--- src/rtl/axi2mem_tcdm_wr_unit.sv ---
// -----------------------------------------------------------------------------
// axi2mem_tcdm_wr_unit
// Turns one AXI write-burst command into a sequence of 64-bit beats, each beat
// split over two 32-bit TCDM lanes (lane 0 = addr, lane 1 = addr+4). Lanes pull
// data from their own write buffer and finish independently; a beat advances
// once both lanes have completed. After the last beat a B response is held
// until accepted.
//
// Ports
//   clk_i, rst_ni          clock, synchronous active-low reset
//   cmd_*                  burst command (start address, len-1 in beats, id)
//   wr_data_pop_*          per-lane write buffer interface (data/strb/valid/pop)
//   tcdm_*                 per-lane TCDM write request interface
//   b_valid_o/b_id_o       burst response, b_ready_i accepts it
//   busy_o                 burst in progress (WRITE or RESP)
// -----------------------------------------------------------------------------
module axi2mem_tcdm_wr_unit (
  input  logic             clk_i,
  input  logic             rst_ni,
  input  logic             cmd_req_i,
  output logic             cmd_gnt_o,
  input  logic [31:0]      cmd_add_i,
  input  logic [7:0]       cmd_len_i,
  input  logic [5:0]       cmd_id_i,
  input  logic [1:0][31:0] wr_data_pop_dat_i,
  input  logic [1:0][3:0]  wr_data_pop_strb_i,
  input  logic [1:0]       wr_data_pop_valid_i,
  output logic [1:0]       wr_data_pop_req_o,
  output logic [1:0]       tcdm_req_o,
  output logic [1:0][31:0] tcdm_add_o,
  output logic [1:0]       tcdm_we_o,
  output logic [1:0][3:0]  tcdm_be_o,
  output logic [1:0][31:0] tcdm_data_o,
  input  logic [1:0]       tcdm_gnt_i,
  output logic             b_valid_o,
  output logic [5:0]       b_id_o,
  input  logic             b_ready_i,
  output logic             busy_o
);

  typedef enum logic [1:0] {IDLE, WRITE, RESP} state_e;

  state_e      state_q;
  logic [31:0] addr_q, addr_d;
  logic [7:0]  len_q;
  logic [5:0]  id_q;
  logic [7:0]  beat_q, beat_d;
  logic [1:0]  lane_done_q;

  logic        in_write;
  logic [1:0]  lane_pend;
  logic [1:0]  lane_req;
  logic [1:0]  lane_cmpl;
  logic        beat_end;

  // Outputs are qualified with rst_ni so that the cycle in which reset is
  // asserted already shows the idle output pattern and no buffer entry is
  // popped by an aborted burst.
  assign in_write  = rst_ni & (state_q == WRITE);
  assign lane_pend = {2{in_write}} & wr_data_pop_valid_i & ~lane_done_q;

  always_comb begin
    lane_req    = '0;
    lane_cmpl   = '0;
    tcdm_add_o  = '0;
    tcdm_be_o   = '0;
    tcdm_data_o = '0;
    for (int i = 0; i < 2; i++) begin
      lane_req[i] = lane_pend[i] & (|wr_data_pop_strb_i[i]);
      // A zero-strobe beat has nothing to write: pop it and call it done.
      lane_cmpl[i] = (lane_req[i] & tcdm_gnt_i[i]) |
                     (lane_pend[i] & ~(|wr_data_pop_strb_i[i]));
      if (lane_req[i]) begin
        tcdm_add_o[i]  = addr_q + 32'(4 * i);
        tcdm_be_o[i]   = wr_data_pop_strb_i[i];
        tcdm_data_o[i] = wr_data_pop_dat_i[i];
      end
    end
  end

  assign tcdm_req_o        = lane_req;
  assign tcdm_we_o         = lane_req;
  assign wr_data_pop_req_o = lane_cmpl;

  assign beat_end = in_write & (&(lane_done_q | lane_cmpl));
  assign addr_d   = addr_q + 32'd8;
  assign beat_d   = beat_q + 8'd1;

  assign cmd_gnt_o = ~rst_ni | (state_q == IDLE);
  assign b_valid_o = rst_ni & (state_q == RESP);
  assign b_id_o    = b_valid_o ? id_q : '0;
  assign busy_o    = rst_ni & (state_q != IDLE);

  always_ff @(posedge clk_i) begin
    if (!rst_ni) begin
      state_q     <= IDLE;
      addr_q      <= '0;
      len_q       <= '0;
      id_q        <= '0;
      beat_q      <= '0;
      lane_done_q <= '0;
    end else begin
      case (state_q)
        IDLE: begin
          if (cmd_req_i) begin
            addr_q      <= cmd_add_i & ~32'h7;
            len_q       <= cmd_len_i;
            id_q        <= cmd_id_i;
            beat_q      <= '0;
            lane_done_q <= '0;
            state_q     <= WRITE;
          end
        end
        WRITE: begin
          if (beat_end) begin
            lane_done_q <= '0;
            addr_q      <= addr_d;
            beat_q      <= beat_d;
            if (beat_q == len_q) state_q <= RESP;
          end else begin
            lane_done_q <= lane_done_q | lane_cmpl;
          end
        end
        RESP: begin
          if (b_ready_i) state_q <= IDLE;
        end
        default: state_q <= IDLE;
      endcase
    end
  end

endmodule

--- config.mk ---
export PLATFORM = ihp-sg13g2
export DESIGN_NAME = axi2mem_tcdm_wr_unit
export DESIGN_NICKNAME = d
export VERILOG_FILES = /design/src/rtl/axi2mem_tcdm_wr_unit.sv
export SDC_FILE = /design/constraint.sdc
export NUM_CORES = 1
export LEC_CHECK = 0
export BUFFER_PORTS_ARGS = -buffer_cell sg13g2_buf_4
export CAP_MARGIN = 20
export CELL_PAD_IN_SITES_DETAIL_PLACEMENT = 0
export CELL_PAD_IN_SITES_GLOBAL_PLACEMENT = 1
export CORE_ASPECT_RATIO = 1.2
export CORE_MARGIN = 25
export CORE_UTILIZATION = 34
export CTS_CLUSTER_SIZE = 8
export DETAILED_ROUTE_END_ITERATION = 12
export GPL_ROUTABILITY_DRIVEN = 0
export HOLD_SLACK_MARGIN = 0.02
export PLACE_DENSITY_LB_ADDON = 0.1
export SLEW_MARGIN = 20
export SYNTH_ARGS = -nofsm -noshare
export SYNTH_HDL_FRONTEND = slang
export SYNTH_SLANG_ARGS = --single-unit
--- constraint.sdc ---
create_clock -name clk_i -period 1.8 [get_ports clk_i]
set_input_delay 0.27 -clock clk_i [delete_from_list [all_inputs] [get_ports clk_i]]
set_output_delay 0.27 -clock clk_i [all_outputs]
set_load 0.05 [all_outputs]
# After elaboration in Yosys (flattened, before gate mapping)
# Cells that the tools add are included.
# totals
reg_bits	58
input_bits	126
out_inout_bits	151
wordCells	67
# op_classes
addsub	3
eq_ne	7
mux	21
bitwise	20
n_reduce_logical	10
# ops
op	n
32-bit two-way mux	6
32-bit one-hot mux with 2 select lines	1
32-bit by 3-bit adder with 32-bit output, second input constant	1
32-bit by 4-bit adder with 32-bit output, second input constant	1
8-bit two-way mux	2
8-bit one-hot mux with 2 select lines	1
2-bit two-way mux	6
1-bit AND	10
8-bit by 1-bit adder with 8-bit output, second input constant	1
8-bit equality test	1
4-bit two-way mux	2
4-bit OR reduction	2
6-bit two-way mux	1
2-bit inequality test, second input constant	3
2-bit one-hot mux with 3 select lines	1
2-bit AND reduction	3
2-bit AND	2
2-bit one-hot mux with 2 select lines	1
4-bit AND reduction	1
2-bit nonzero test	2
1-bit inverter	3
1-bit bitwise OR	3
3-bit AND reduction	1
2-bit by 1-bit equality test with 1-bit output, second input constant	1
5 further kinds	5

# Depth between registers and ports, before layout
# Gate-level depths: netlist of the first run.
# depth
word_depth	12
mapped_depth	10
mapped_depth_nobuf	6

# Least setup slack after synthesis of the first run
# No wires, ideal clock.
# synth_path
kind	input to output
start	in rst_ni
end	out b_id_o[0]
t_arrival_ps	1496
t_required_ps	1530
setup_slack_ps	34
path_stages	4
path_buffers	1
path_cell_list	buf_2 inv_1 nor3_1 and2_1
# synth_via
elab_chain_cells	2
# synth_lines
element	line_no	text
start, declared	19	input logic rst_ni,
1-bit AND	90	assign b_valid_o = rst_ni & (state_q == RESP);
net b_valid_o	35	output logic b_valid_o,
6-bit two-way mux	91	assign b_id_o = b_valid_o ? id_q : '0;
end, declared	36	output logic [5:0] b_id_o,
# The timed path passes the listed nets, and every way through them passes these cells.

==> summary.txt, run 1 <==
Status
  • Status: complete, no violations

Worst setup path
  • Worst-path fanout max: 8
  • Reg2reg start: state_q[0]$_SDFFE_PN0P_
  • R2R setup slack: 0.31 ns
  • Worst setup SP type: flop
  • Worst setup path class: flop to output port
  • R2r endpoint: addr_q[16]$_SDFFE_PN0P_
  • Critical Path AT: 1.41 ns
  • Critical path required time: 1.53 ns
  • Setup crit start: state_q[0]$_SDFFE_PN0P_
  • Reg2Reg Depth: 9
  • Element type at the critical path end: output port

Timing
  • Max-fanout violation count: 0
  • Post-route setup TNS: 0 ns
  • Worst-Margin Slew: 0.427 ns
  • Final period utilization: 0.932
  • Count of final hold-check violations: 0
  • Final min period: 1.68 ns
  • Clock Skews: 0.00419 ns
  • Slew Limit Headroom: 0.830
  • Max Slew Vio Count: 0
  • RSZ-0062 raised after global routing: no
  • Maximum clock rate: 596 MHz
  • Final-report setup violation count: 0

Final layout
  • Diodes inserted: 0
  • Fillers: 1310
  • Footprint of the multi-input gates: 4430 sq um
  • Share of post-route cells with drive strength above 1: 0.321
  • Reg area: 2700 sq um
  • P&R area growth vs syn: 57.6%
  • Nets: 1080

Route
  • DRC: 0
  • Vias per inst: 5.25
  • DR iter-0 viols: 251
  • Pre-antenna DRT Iters: 4
  • Routed vias: 5008
  • DR WL/cell: 28.4 um
  • Detail Route Antenna Nets: 0
  • Detailed Route WL: 27100 um

Synthesis
  • Synth unique cells: 36
  • Top cells by count, synth: and2_1, dfrbpq_1, nand2_1, a21oi_1, o21ai_1
  • Post-synthesis cell count: 619
  • Yosys top cell by area: dfrbpq_1
  • Mean post-synth cell area: 12.8 sq um
  • Post-synth top area share: 0.341
  • Largest cells by area after synthesis: dfrbpq_1, and2_1, a21oi_1, o21ai_1, nand2_1
  • Synth Cell Area: 7890 sq um
  • Most common cell in the synthesized netlist: and2_1
  • Synthesis Warnings: 1
  • Post-synthesis sequential area ratio: 0.341
  • FF+latch count, synth: 55
  • Post-synth top flop: dfrbpq_1

Clock network
  • Clock root cell: buf_8
  • Worst skew pair latency: 0.18 ns
  • CTS H-tree depth: 3
  • Clock transition at path regs: 0.03 ns
  • CTS sink cnt: 55
  • CTS tree: done
  • Inserted Clock Buffers: 9
  • CTS Hold Buffers Added: 0
  • CTS max path bufs: 2

GRT
  • GRT overflow: 0
  • Largest net degree at the start of global routing: 9
  • GRT Overall Usage: 0.0861
  • Number of global-route vias before repair: 5169
  • First-pass GRT wire length: 39500 um
  • Initial antenna violation count: 0

Floorplanning
  • N_taps: 0
  • Io pins: 277
  • Width of the chip: 189 um
  • Initial Util: 0.351
  • Die ar.: 41000 sq um
  • Row Count: 43
  • DIE HEIGHT: 217 um
  • Core area: 22500 sq um

Worst hold path
  • Worst Hold End: len_q[4]$_SDFFE_PN0P_
  • Min-Delay Path Depth: 3
  • Hold Path Class: primary input to flop
  • Hold Startpoint: cmd_len_i[4]

Flow run
  • Max Cap Viol: 0

Placement
  • Detail Placement HPWL: 24000 um
  • Buffers added on ports: 268

Pwr
  • Total Power: 2.98 mW
  • Cell Pwr Density: 240 nW/um^2
  • Worst-case vdd ir drop: 14600 uV
  • Leakage: 723 nW
==> per-layer routing <==
layer / up-vias / GRT usage / wire length (um)
Metal3: 80 / 0.138 / 12100
Metal5: - / 0 / 10
Metal2: 2217 / 0.213 / 14500
Metal4: 4 / 0.000856 / 542
Metal1: 2707 / - / -
==> per-stage QoR <==
step / cells / hold slack (ns) / worst slack [ns] / instance area [sq um] / util
final: 953 / 0.261 / 0.122 / 12400 / 0.554
after global routing: 953 / 0.253 / 0.00563 / 12400 / 0.554
after CTS: 953 / 0.250 / 0.00232 / 12400 / 0.552
after detailed placement: 943 / 0.291 / 0.0779 / 12200 / 0.542
after global placement: 942 / 0.286 / 0.123 / 12200 / 0.542
after floorplan: 677 / 0.277 / 0.0338 / 8310 / -
==> what timing repair did <==
| item | CTS | global route |
|---|---|---|
| setup buffers | 0 | 0 |
| pin swaps | 0 | 1 |
| hold endpoints to repair | 0 | 0 |
| gates resized for setup | 2 | 10 |
| setup endpoints to repair | 16 | 84 |
==> worst max-delay path, cell delays in order, from the launching register on <==
cell and delay (ns):
dfrbpq_2 0.21, buf_2 0.10, nand2b_2 0.08, nor3_2 0.11, nor2b_2 0.14, buf_8 0.09, buf_2 0.08, buf_1 0.08
buf_4 0.11, and2_1 0.10, buf_4 0.13
==> layout make-up <==
class / count / share of cell area
Timing Repair Buffer: 342 / 0.366
Clock inverter: 1 / 0.000438
Tie cell: 60 / 0.0350
Inverter: 18 / 0.00788
Sequential cell: 55 / 0.217
Multi-Input combinational cell: 468 / 0.356
Clock buffer: 9 / 0.0171
==> state kept, by name (all words and copies together) (netlist names) <==
signal and flops:
len_q 8, lane_done_q 2, state_q 2, addr_q 29, beat_q 8, id_q 6
==> cells by family (layout without fill, tap and decap cells) <==
kind of cell           count (synthesis)  in the layout  share of synthesized area
AO/OA/AOI/OAI                        127            127                      0.161
XOR/XNOR                               8              8                     0.0147
buffers and inverters                 94            370                     0.0963
flip-flops                            55             55                      0.341
multiplexers                           1              1                    0.00230
other                                  2             60                    0.00184
AND/OR/NAND/NOR                      332            332                      0.382
==> worst max-delay path by stage <==
stage,end,slack [ns],depth (start not counted)
finish,tcdm_data_o[37],0.12,10
global route,tcdm_data_o[40],0.006,10
CTS,tcdm_data_o[5],0.002,9
detailed placement,tcdm_data_o[28],0.08,10
global placement,tcdm_data_o[21],0.12,10
floorplan,b_id_o[0],0.03,4
==> layout by cell type, fill, tap and decap left out, types with 5 or more instances in the layout <==
| cell type | synthesis | routed |
|---|---|---|
| a21oi_1 | 45 | 45 |
| nand4_1 | 11 | 11 |
| nand2_1 | 49 | 49 |
| buf_8 | 1 | 16 |
| nand2b_1 | 9 | 9 |
| and2_1 | 149 | 149 |
| tiehi | 1 | 55 |
| a21o_1 | 16 | 16 |
| xor2_1 | 8 | 8 |
| buf_1 | 41 | 58 |
| dfrbpq_1 | 55 | 53 |
| nor4_1 | 11 | 11 |
| o21ai_1 | 42 | 42 |
| a22oi_1 | 19 | 19 |
| nor3_1 | 22 | 22 |
| nand3_1 | 13 | 13 |
| tielo | 1 | 5 |
| or2_1 | 6 | 6 |
| and4_1 | 5 | 5 |
| buf_2 | 28 | 9 |
| nor2_1 | 34 | 33 |
| buf_4 | 6 | 268 |
| and3_1 | 7 | 7 |
| inv_1 | 18 | 19 |
==> power by group <==
part / total, mW / switching (mW) / internal, mW
Sequential: 1.75 / 0.0356 / 1.72
Clock: 0.669 / 0.298 / 0.370
Combinational: 0.562 / 0.292 / 0.270
Total: 2.98 / 0.626 / 2.36
Power figures use the tool's default switching activity.
==> inputs of run 2 (changes only) <==
--- a/config.mk
+++ b/config.mk
@@ -16,7 +16,7 @@
 export DETAILED_ROUTE_END_ITERATION = 12
 export GPL_ROUTABILITY_DRIVEN = 0
 export HOLD_SLACK_MARGIN = 0.02
-export PLACE_DENSITY_LB_ADDON = 0.1
+export PLACE_DENSITY = 0.84
 export SLEW_MARGIN = 20
 export SYNTH_ARGS = -nofsm -noshare
 export SYNTH_HDL_FRONTEND = slang
==> run 2 against run 1 <==
Compared with the run above: sequential power is essentially flat; utilization up 0.19 points; first-iteration DRC count grew 20%; total power grew 0.38%; combinational power up 2%; final cell count fell by 0.42%; via count is 2.8% higher; die area is the same; critical path depth down 1; global-route usage is 0.12 points higher; clock skew down 0.00062 ns; largest power group unchanged.
==> summary.txt, run 2 (same netlist as run 1, synthesis figures left out) <==
Status
  • Status: complete, no violations

Final layout
  • P&R area growth vs syn: 58.2%
  • Final Cell Area: 12500 sq um (+0.35%)
  • Largest reg by FF count: addr_q
  • Final Util: 0.556 (+0.00194)
  • Nets: 1076 (-0.37%)
  • Max reg flops: 29 (unchanged)
  • Diodes inserted: 0 (unchanged)
  • Biggest regs: addr_q x29, beat_q x8, len_q x8
  • Most common cell after layout, fill and taps aside: buf_4
  • Most frequent cells in the layout: buf_4, and2_1, tiehi
  • Share of post-route cells with drive strength above 1: 0.326 (+0.00451)

Timing
  • Post-route setup TNS: 0 ns (unchanged)
  • RSZ-0062 raised after global routing: yes
  • Final-report setup violation count: 0 (unchanged)
  • Count of final hold-check violations: 0 (unchanged)
  • Final period utilization: 0.931 (-0.00131)
  • Worst-Margin Slew: 0.442 ns (+0.0148 ns)
  • Final min period: 1.68 ns (-0.00236 ns)
  • Slew Limit Headroom: 0.824 (-0.00591)
  • Max Slew Vio Count: 0 (unchanged)
  • Max-fanout violation count: 0 (unchanged)
  • Clock Skews: 0.00357 ns (-0.000622 ns)
  • Maximum clock rate: 597 MHz (+0.14%)

Pwr
  • Comb pwr share: 0.193 (+0.005)
  • Clock Power Share: 0.223 (about the same)
  • Total Power: 2.99 mW (+0.38%)
  • Sw power: 631 uW (+0.84%)
  • Sequential power share: 0.585 (-0.002)
  • Sw frac: 0.211 (+0.000954)
  • Leakage: 719 nW (-0.61%)
  • P_int: 2.36 mW (+0.26%)
  • Worst-case vdd ir drop: 3230 uV (-78%)
  • Cell Pwr Density: 240 nW/um^2 (about the same)

Worst setup path
  • Worst path slowest cell: dfrbpq_2
  • Max incr delay on CP: 0.22 ns (about the same)
  • Buf/Inv on CP: 4 (-2)
  • CP Cell Sequence: nand3b_1, nor2_2, and2_1, nor2b_2, buf_8, buf_2, buf_4, and2_1, buf_4
  • CP delay by family, top: simple AND/OR/NAND/NOR gates
  • Worst setup path class: flop to output port
  • R2R setup slack: 0.21 ns (-0.10 ns)
  • Element type at the critical path end: output port
  • Critical path required time: 1.53 ns (about the same)
  • Critical Path AT: 1.41 ns (about the same)
  • Worst setup SP type: flop
  • Worst-path fanout max: 8 (unchanged)

Floorplanning
  • Core area: 22500 sq um (unchanged)
  • Die ar.: 41000 sq um (unchanged)
  • Initial Util: 0.351 (unchanged)
  • Row Count: 43 (unchanged)
  • N_taps: 0 (unchanged)
  • DIE HEIGHT: 217 um (unchanged)
  • Io pins: 277 (unchanged)
  • Width of the chip: 189 um (unchanged)

Placement
  • Buffers added on ports: 268 (unchanged)
  • Detail Placement HPWL: 24500 um (+2.0%)
  • DP Area: 12200 sq um (+0.10%)

Route
  • DR iter-0 viols: 300 (+20%)
  • Detailed Route WL: 27800 um (+2.6%)
  • DR WL/cell: 29.3 um (+3.0%)
  • Detail Route Antenna Nets: 0 (unchanged)
  • DRC: 0 (unchanged)
  • Pre-antenna DRT Iters: 5 (+1)
  • Vias per inst: 5.42 (+3.2%)
  • Routed vias: 5148 (+2.8%)

Worst hold path
  • Hold Path Class: primary input to flop

Clock network
  • Clock transition at path regs: 0.03 ns (about the same)
  • CTS H-tree depth: 3 (unchanged)
  • CTS max path bufs: 2 (unchanged)
  • Clock root cell: buf_8
  • Worst skew pair latency: 0.18 ns (about the same)
  • CTS Hold Buffers Added: 0 (unchanged)
  • Inserted Clock Buffers: 9 (unchanged)
  • CTS tree: done
  • CTS sink cnt: 55 (unchanged)

GRT
  • Largest net degree at the start of global routing: 9 (unchanged)
  • GRT overflow: 0 (unchanged)
  • Initial antenna violation count: 0 (unchanged)
  • First-pass GRT wire length: 40000 um (+1.2%)
  • Number of global-route vias before repair: 5077 (-1.8%)
  • GRT Overall Usage: 0.0874 (+0.00122)

Flow run
  • Max Cap Viol: 0 (unchanged)
[run 2: worst min-delay path, delay by kind of cell]
kind,cells,cell delay (ns)
AO/OA/AOI/OAI,1,0.05
AND/OR/NAND/NOR,1,0.03
buffers and inverters,1,0.06
[run 2: power groups by stage]
stage	clock [mW]	sequential (mW)	combinational, mW
after floorplan	0	1.74	0.308
after global placement	0	1.76	0.560
after detailed placement	0	1.77	0.570
after CTS	0.686	1.75	0.571
after global routing	0.722	1.75	0.620
final	0.666	1.75	0.576
[run 2: layout make-up]
type / instances / area (sq um)
clock inverter: 1 / 5.44
tie: 60 / 435
multi-input combinational: 468 / 4430
inverter: 18 / 98.0
timing repair buffer: 338 / 4600
clock buffer: 9 / 212
sequential: 55 / 2700
fill: 1326 / 9980
[run 2: path summary, 6_finish.rpt]
check	cells after the start	endpoint	start
setup / recovery	9	tcdm_data_o[23]	state_q[1]$_SDFFE_PN0P_
hold / removal	3	len_q[0]$_SDFFE_PN0P_	cmd_len_i[0]
setup reg to reg	8	addr_q[26]$_SDFFE_PN0P_	state_q[0]$_SDFFE_PN0P_
hold reg to reg	2	id_q[5]$_SDFFE_PN0P_	id_q[5]$_SDFFE_PN0P_
[run 2: metal layers]
layer | share of wire | track usage | routed length (um)
Metal5 | 0 | 0 | 0
Metal4 | 0.029 | 0 | 810
Metal3 | 0.47 | 0.142 | 13100
Metal2 | 0.50 | 0.216 | 13900
[run 2: per-stage QoR]
| step | hold WS (ns) | worst slack [ns] | cells |
|---|---|---|---|
| after floorplan | 0.277 | 0.0338 | 677 |
| after global placement | 0.285 | 0.112 | 938 |
| after detailed placement | 0.288 | 0.0871 | 938 |
| after CTS | 0.242 | 0.00454 | 948 |
| after global routing | 0.244 | 0.00402 | 949 |
| final | 0.260 | 0.124 | 949 |
[run 2: repair_timing]
action                                  in CTS  in global routing
resized for setup                            1                 10
endpoints found under the setup margin      26                 45
pin swaps                                    0                  1
setup buffers                                0                  1
==> inputs of run 3 (changes only) <==
--- a/config.mk
+++ b/config.mk
@@ -5,18 +5,19 @@
 export SDC_FILE = /design/constraint.sdc
 export NUM_CORES = 1
 export LEC_CHECK = 0
+export ABC_AREA = 1
 export BUFFER_PORTS_ARGS = -buffer_cell sg13g2_buf_4
 export CAP_MARGIN = 20
 export CELL_PAD_IN_SITES_DETAIL_PLACEMENT = 0
 export CELL_PAD_IN_SITES_GLOBAL_PLACEMENT = 1
 export CORE_ASPECT_RATIO = 1.2
 export CORE_MARGIN = 25
-export CORE_UTILIZATION = 34
-export CTS_CLUSTER_SIZE = 8
+export CORE_UTILIZATION = 33
+export CTS_CLUSTER_SIZE = 7
 export DETAILED_ROUTE_END_ITERATION = 12
 export GPL_ROUTABILITY_DRIVEN = 0
 export HOLD_SLACK_MARGIN = 0.02
-export PLACE_DENSITY = 0.84
+export PLACE_DENSITY = 0.83
 export SLEW_MARGIN = 20
 export SYNTH_ARGS = -nofsm -noshare
 export SYNTH_HDL_FRONTEND = slang
==> run 3 against run 2 <==
Compared with the run above: final cell count increased by 10%; count of clock-buffer cells in the layout unchanged; critical endpoint is now tcdm_data_o[10]; fmax increased by 1.6%; largest power group unchanged; clock power about the same; total power increased by 72%; critical path depth decreased by 1; clock skew decreased by 0.00074 ns.
==> summary.txt, run 3 <==
Worst setup path
  • Worst setup path class: flop to output port
  • Worst-path fanout max: 8 (unchanged)
  • Critical path required time: 1.53 ns (about the same)
  • Critical Path AT: 1.38 ns (-0.03 ns)
  • Element type at the critical path end: output port
  • Worst setup SP type: flop

Floorplanning
  • Initial Util: 0.339 (-0.0122)
  • Row Count: 44 (+2.3%)
  • Width of the chip: 192 um (+1.4%)
  • DIE HEIGHT: 220 um (+1.5%)
  • Core area: 23500 sq um (+4.5%)
  • Io pins: 277 (unchanged)
  • Die ar.: 42200 sq um (+2.9%)
  • N_taps: 0 (unchanged)

GRT
  • First-pass GRT wire length: 39300 um (-1.8%)
  • Initial antenna violation count: 0 (unchanged)
  • GRT overflow: 0 (unchanged)
  • GRT Overall Usage: 0.0839 (-0.00344)
  • Number of global-route vias before repair: 5316 (+4.7%)
  • Largest net degree at the start of global routing: 9 (unchanged)

Clock network
  • CTS H-tree depth: 3 (unchanged)
  • Clock root cell: buf_8
  • CTS sink cnt: 55 (unchanged)
  • Worst skew pair latency: 0.17 ns (about the same)
  • Setup Buffers After CTS: 0 (unchanged)
  • Clock transition at path regs: 0.03 ns (about the same)
  • Inserted Clock Buffers: 9 (unchanged)
  • CTS max path bufs: 2 (unchanged)
  • CTS tree: done

Route
  • DRC: 0 (unchanged)
  • Detail Route Antenna Nets: 0 (unchanged)
  • Routed vias: 5112 (-0.70%)
  • Pre-antenna DRT Iters: 4 (-1)
  • Vias per inst: 4.88 (-10%)
  • Detailed Route WL: 27000 um (-3.1%)
  • DR WL/cell: 25.7 um (-12%)
  • DR iter-0 viols: 226 (-25%)

Synthesis
  • Synth Cell Area: 7960 sq um (+0.83%)
  • Synthesis Warnings: 1 (unchanged)
  • Yosys top cell by area: dfrbpq_1
  • Largest cells by area after synthesis: dfrbpq_1, nand2_1, nor2_1, nor2b_1, inv_1
  • Mean post-synth cell area: 11.4 sq um (-11%)
  • FF+latch count, synth: 55 (unchanged)
  • Post-synthesis cell count: 699 (+13%)
  • Post-synth top area share: 0.339 (-0.00282)
  • Most common cell in the synthesized netlist: nand2_1
  • Post-synth top flop: dfrbpq_1
  • Post-synthesis sequential area ratio: 0.339 (-0.00282)
  • Synth unique cells: 30 (-17%)
  • Top cells by count, synth: nand2_1, nor2_1, inv_1, nor2b_1, dfrbpq_1

Flow run
  • Max Cap Viol: 0 (unchanged)

Placement
  • Buffers added on ports: 268 (unchanged)
  • Detail Placement HPWL: 24000 um (-1.8%)
  • DP Area: 12300 sq um (+0.68%)
  • Dpl ws: 0.132 ns (+0.0451 ns)

Final layout
  • Share of post-route cells with drive strength above 1: 0.296 (-0.0295)
  • Most common cell after layout, fill and taps aside: buf_4
  • Diodes inserted: 0 (unchanged)
  • Biggest regs: addr_q x29, beat_q x8, len_q x8
  • Largest reg by FF count: addr_q
  • Max reg flops: 29 (unchanged)
  • Nets: 1174 (+9.1%)
  • P&R area growth vs syn: 57.3%
  • Most frequent cells in the layout: buf_4, nand2_1, nor2_1
  • Final Util: 0.533 (-0.0222)
  • Final Cell Area: 12500 sq um (+0.29%)

Pwr
  • Clock Power Share: 0.129 (-0.094)
  • Leakage: 759 nW (+5.5%)
  • Cell Pwr Density: 412 nW/um^2 (+72%)
  • Sequential power share: 0.454 (-0.131)
  • Sw frac: 0.356 (+0.146)
  • P_int: 3.32 mW (+40%)
  • Comb pwr share: 0.417 (+0.224)
  • Total Power: 5.16 mW (+72%)
  • Worst-case vdd ir drop: 5750 uV (+78%)
  • Sw power: 1.84 mW (+190%)

Timing
  • Final period utilization: 0.916 (-0.0147)
  • Worst-Margin Slew: 0.288 ns (-0.154 ns)
  • Final-report setup violation count: 0 (unchanged)
  • Worst hold slack: 0.291 ns (+0.0308 ns)
  • Final worst setup slack: 0.151 ns (+0.0265 ns)
  • Final min period: 1.65 ns (-0.0265 ns)
  • Maximum clock rate: 606 MHz (+1.6%)
  • Max Slew Vio Count: 0 (unchanged)
  • Clock Skews: 0.00283 ns (-0.000739 ns)
  • Slew Limit Headroom: 0.885 (+0.0614)
  • Max-fanout violation count: 0 (unchanged)
  • Count of final hold-check violations: 0 (unchanged)

Worst hold path
  • Hold Path Class: flop to flop

Status
  • Status: complete, no violations
==> run 3: cell types whose count changed after synthesis, sizes merged, moves of 11 or more <==
cell   before  now
a22oi      19    8
buf        76   46
nor2b       3   83
and2      149    0
nand2      50  135
nor2       35  117
inv        18   84
a21o       16    3
nand3      13   40
==> run 3: power groups by stage <==
stage,clock (mW),combinational [mW],sequential [mW]
after detailed placement,0,2.16,2.36
after global placement,0,2.15,2.35
after CTS,0.689,2.17,2.34
final,0.666,2.15,2.34
after floorplan,0,1.46,2.30
after global routing,0.719,2.38,2.37
==> run 3: final timing paths <==
kind / end / depth (start not counted) / start / slack [ns]
setup reg to reg: beat_q[3]$_SDFFE_PN0P_ / 12 / state_q[1]$_SDFFE_PN0P_ / 0.19
setup / recovery: tcdm_data_o[10] / 8 / state_q[1]$_SDFFE_PN0P_ / 0.15
hold reg to reg: id_q[5]$_SDFFE_PN0P_ / 2 / id_q[5]$_SDFFE_PN0P_ / 0.29
hold / removal: id_q[5]$_SDFFE_PN0P_ / 2 / id_q[5]$_SDFFE_PN0P_ / 0.29
==> run 3: cells by family after synthesis <==
group,synth area share
AOI/OAI and AO/OA,0.110
xor gates and xnor gates,0.0201
buffers and inverters,0.114
DFF,0.339
other,0.00182
and+or+nand+nor,0.416
==> run 3: layout make-up <==
| class | count | area (sq um) |
|---|---|---|
| Multi-Input combinational cell | 512 | 4360 |
| Clock inverter | 1 | 5.44 |
| Fill cell | 1468 | 10900 |
| Tie cell | 60 | 435 |
| Timing Repair Buffer | 326 | 4350 |
| Inverter | 84 | 464 |
| Clock buffer | 9 | 212 |
| Sequential cell | 55 | 2690 |
==> run 3: repair_timing <==
item                       4_1_cts  5_1_grt
setup endpoints to repair        0       81
hold buffers                     0        0
resized for setup                0        9
==> run 3: routing by layer <==
metal	vias to the layer above	wire, um	share of wire	global-route usage
Metal2	2201	15200	0.56	0.216
Metal3	60	11200	0.42	0.129
Metal5	-	18	0.00067	0
Metal4	2	573	0.021	0
Metal1	2849	-	-	-
==> run 3: metrics by stage <==
stage	TNS, ns	std cells
finish	0	1047
global route	-0.0126	1047
CTS	0	1047
floorplan	0	757
detailed placement	0	1037
global placement	0	1037
==> run 3: worst max-delay path, cell delays in order, from the launching register on <==
cell,delay [ns]
dfrbpq_1,0.21
inv_2,0.07
nand3_1,0.18
nor2b_2,0.13
nand2_2,0.09
buf_1,0.15
buf_2,0.14
nor2b_1,0.09
buf_4,0.15
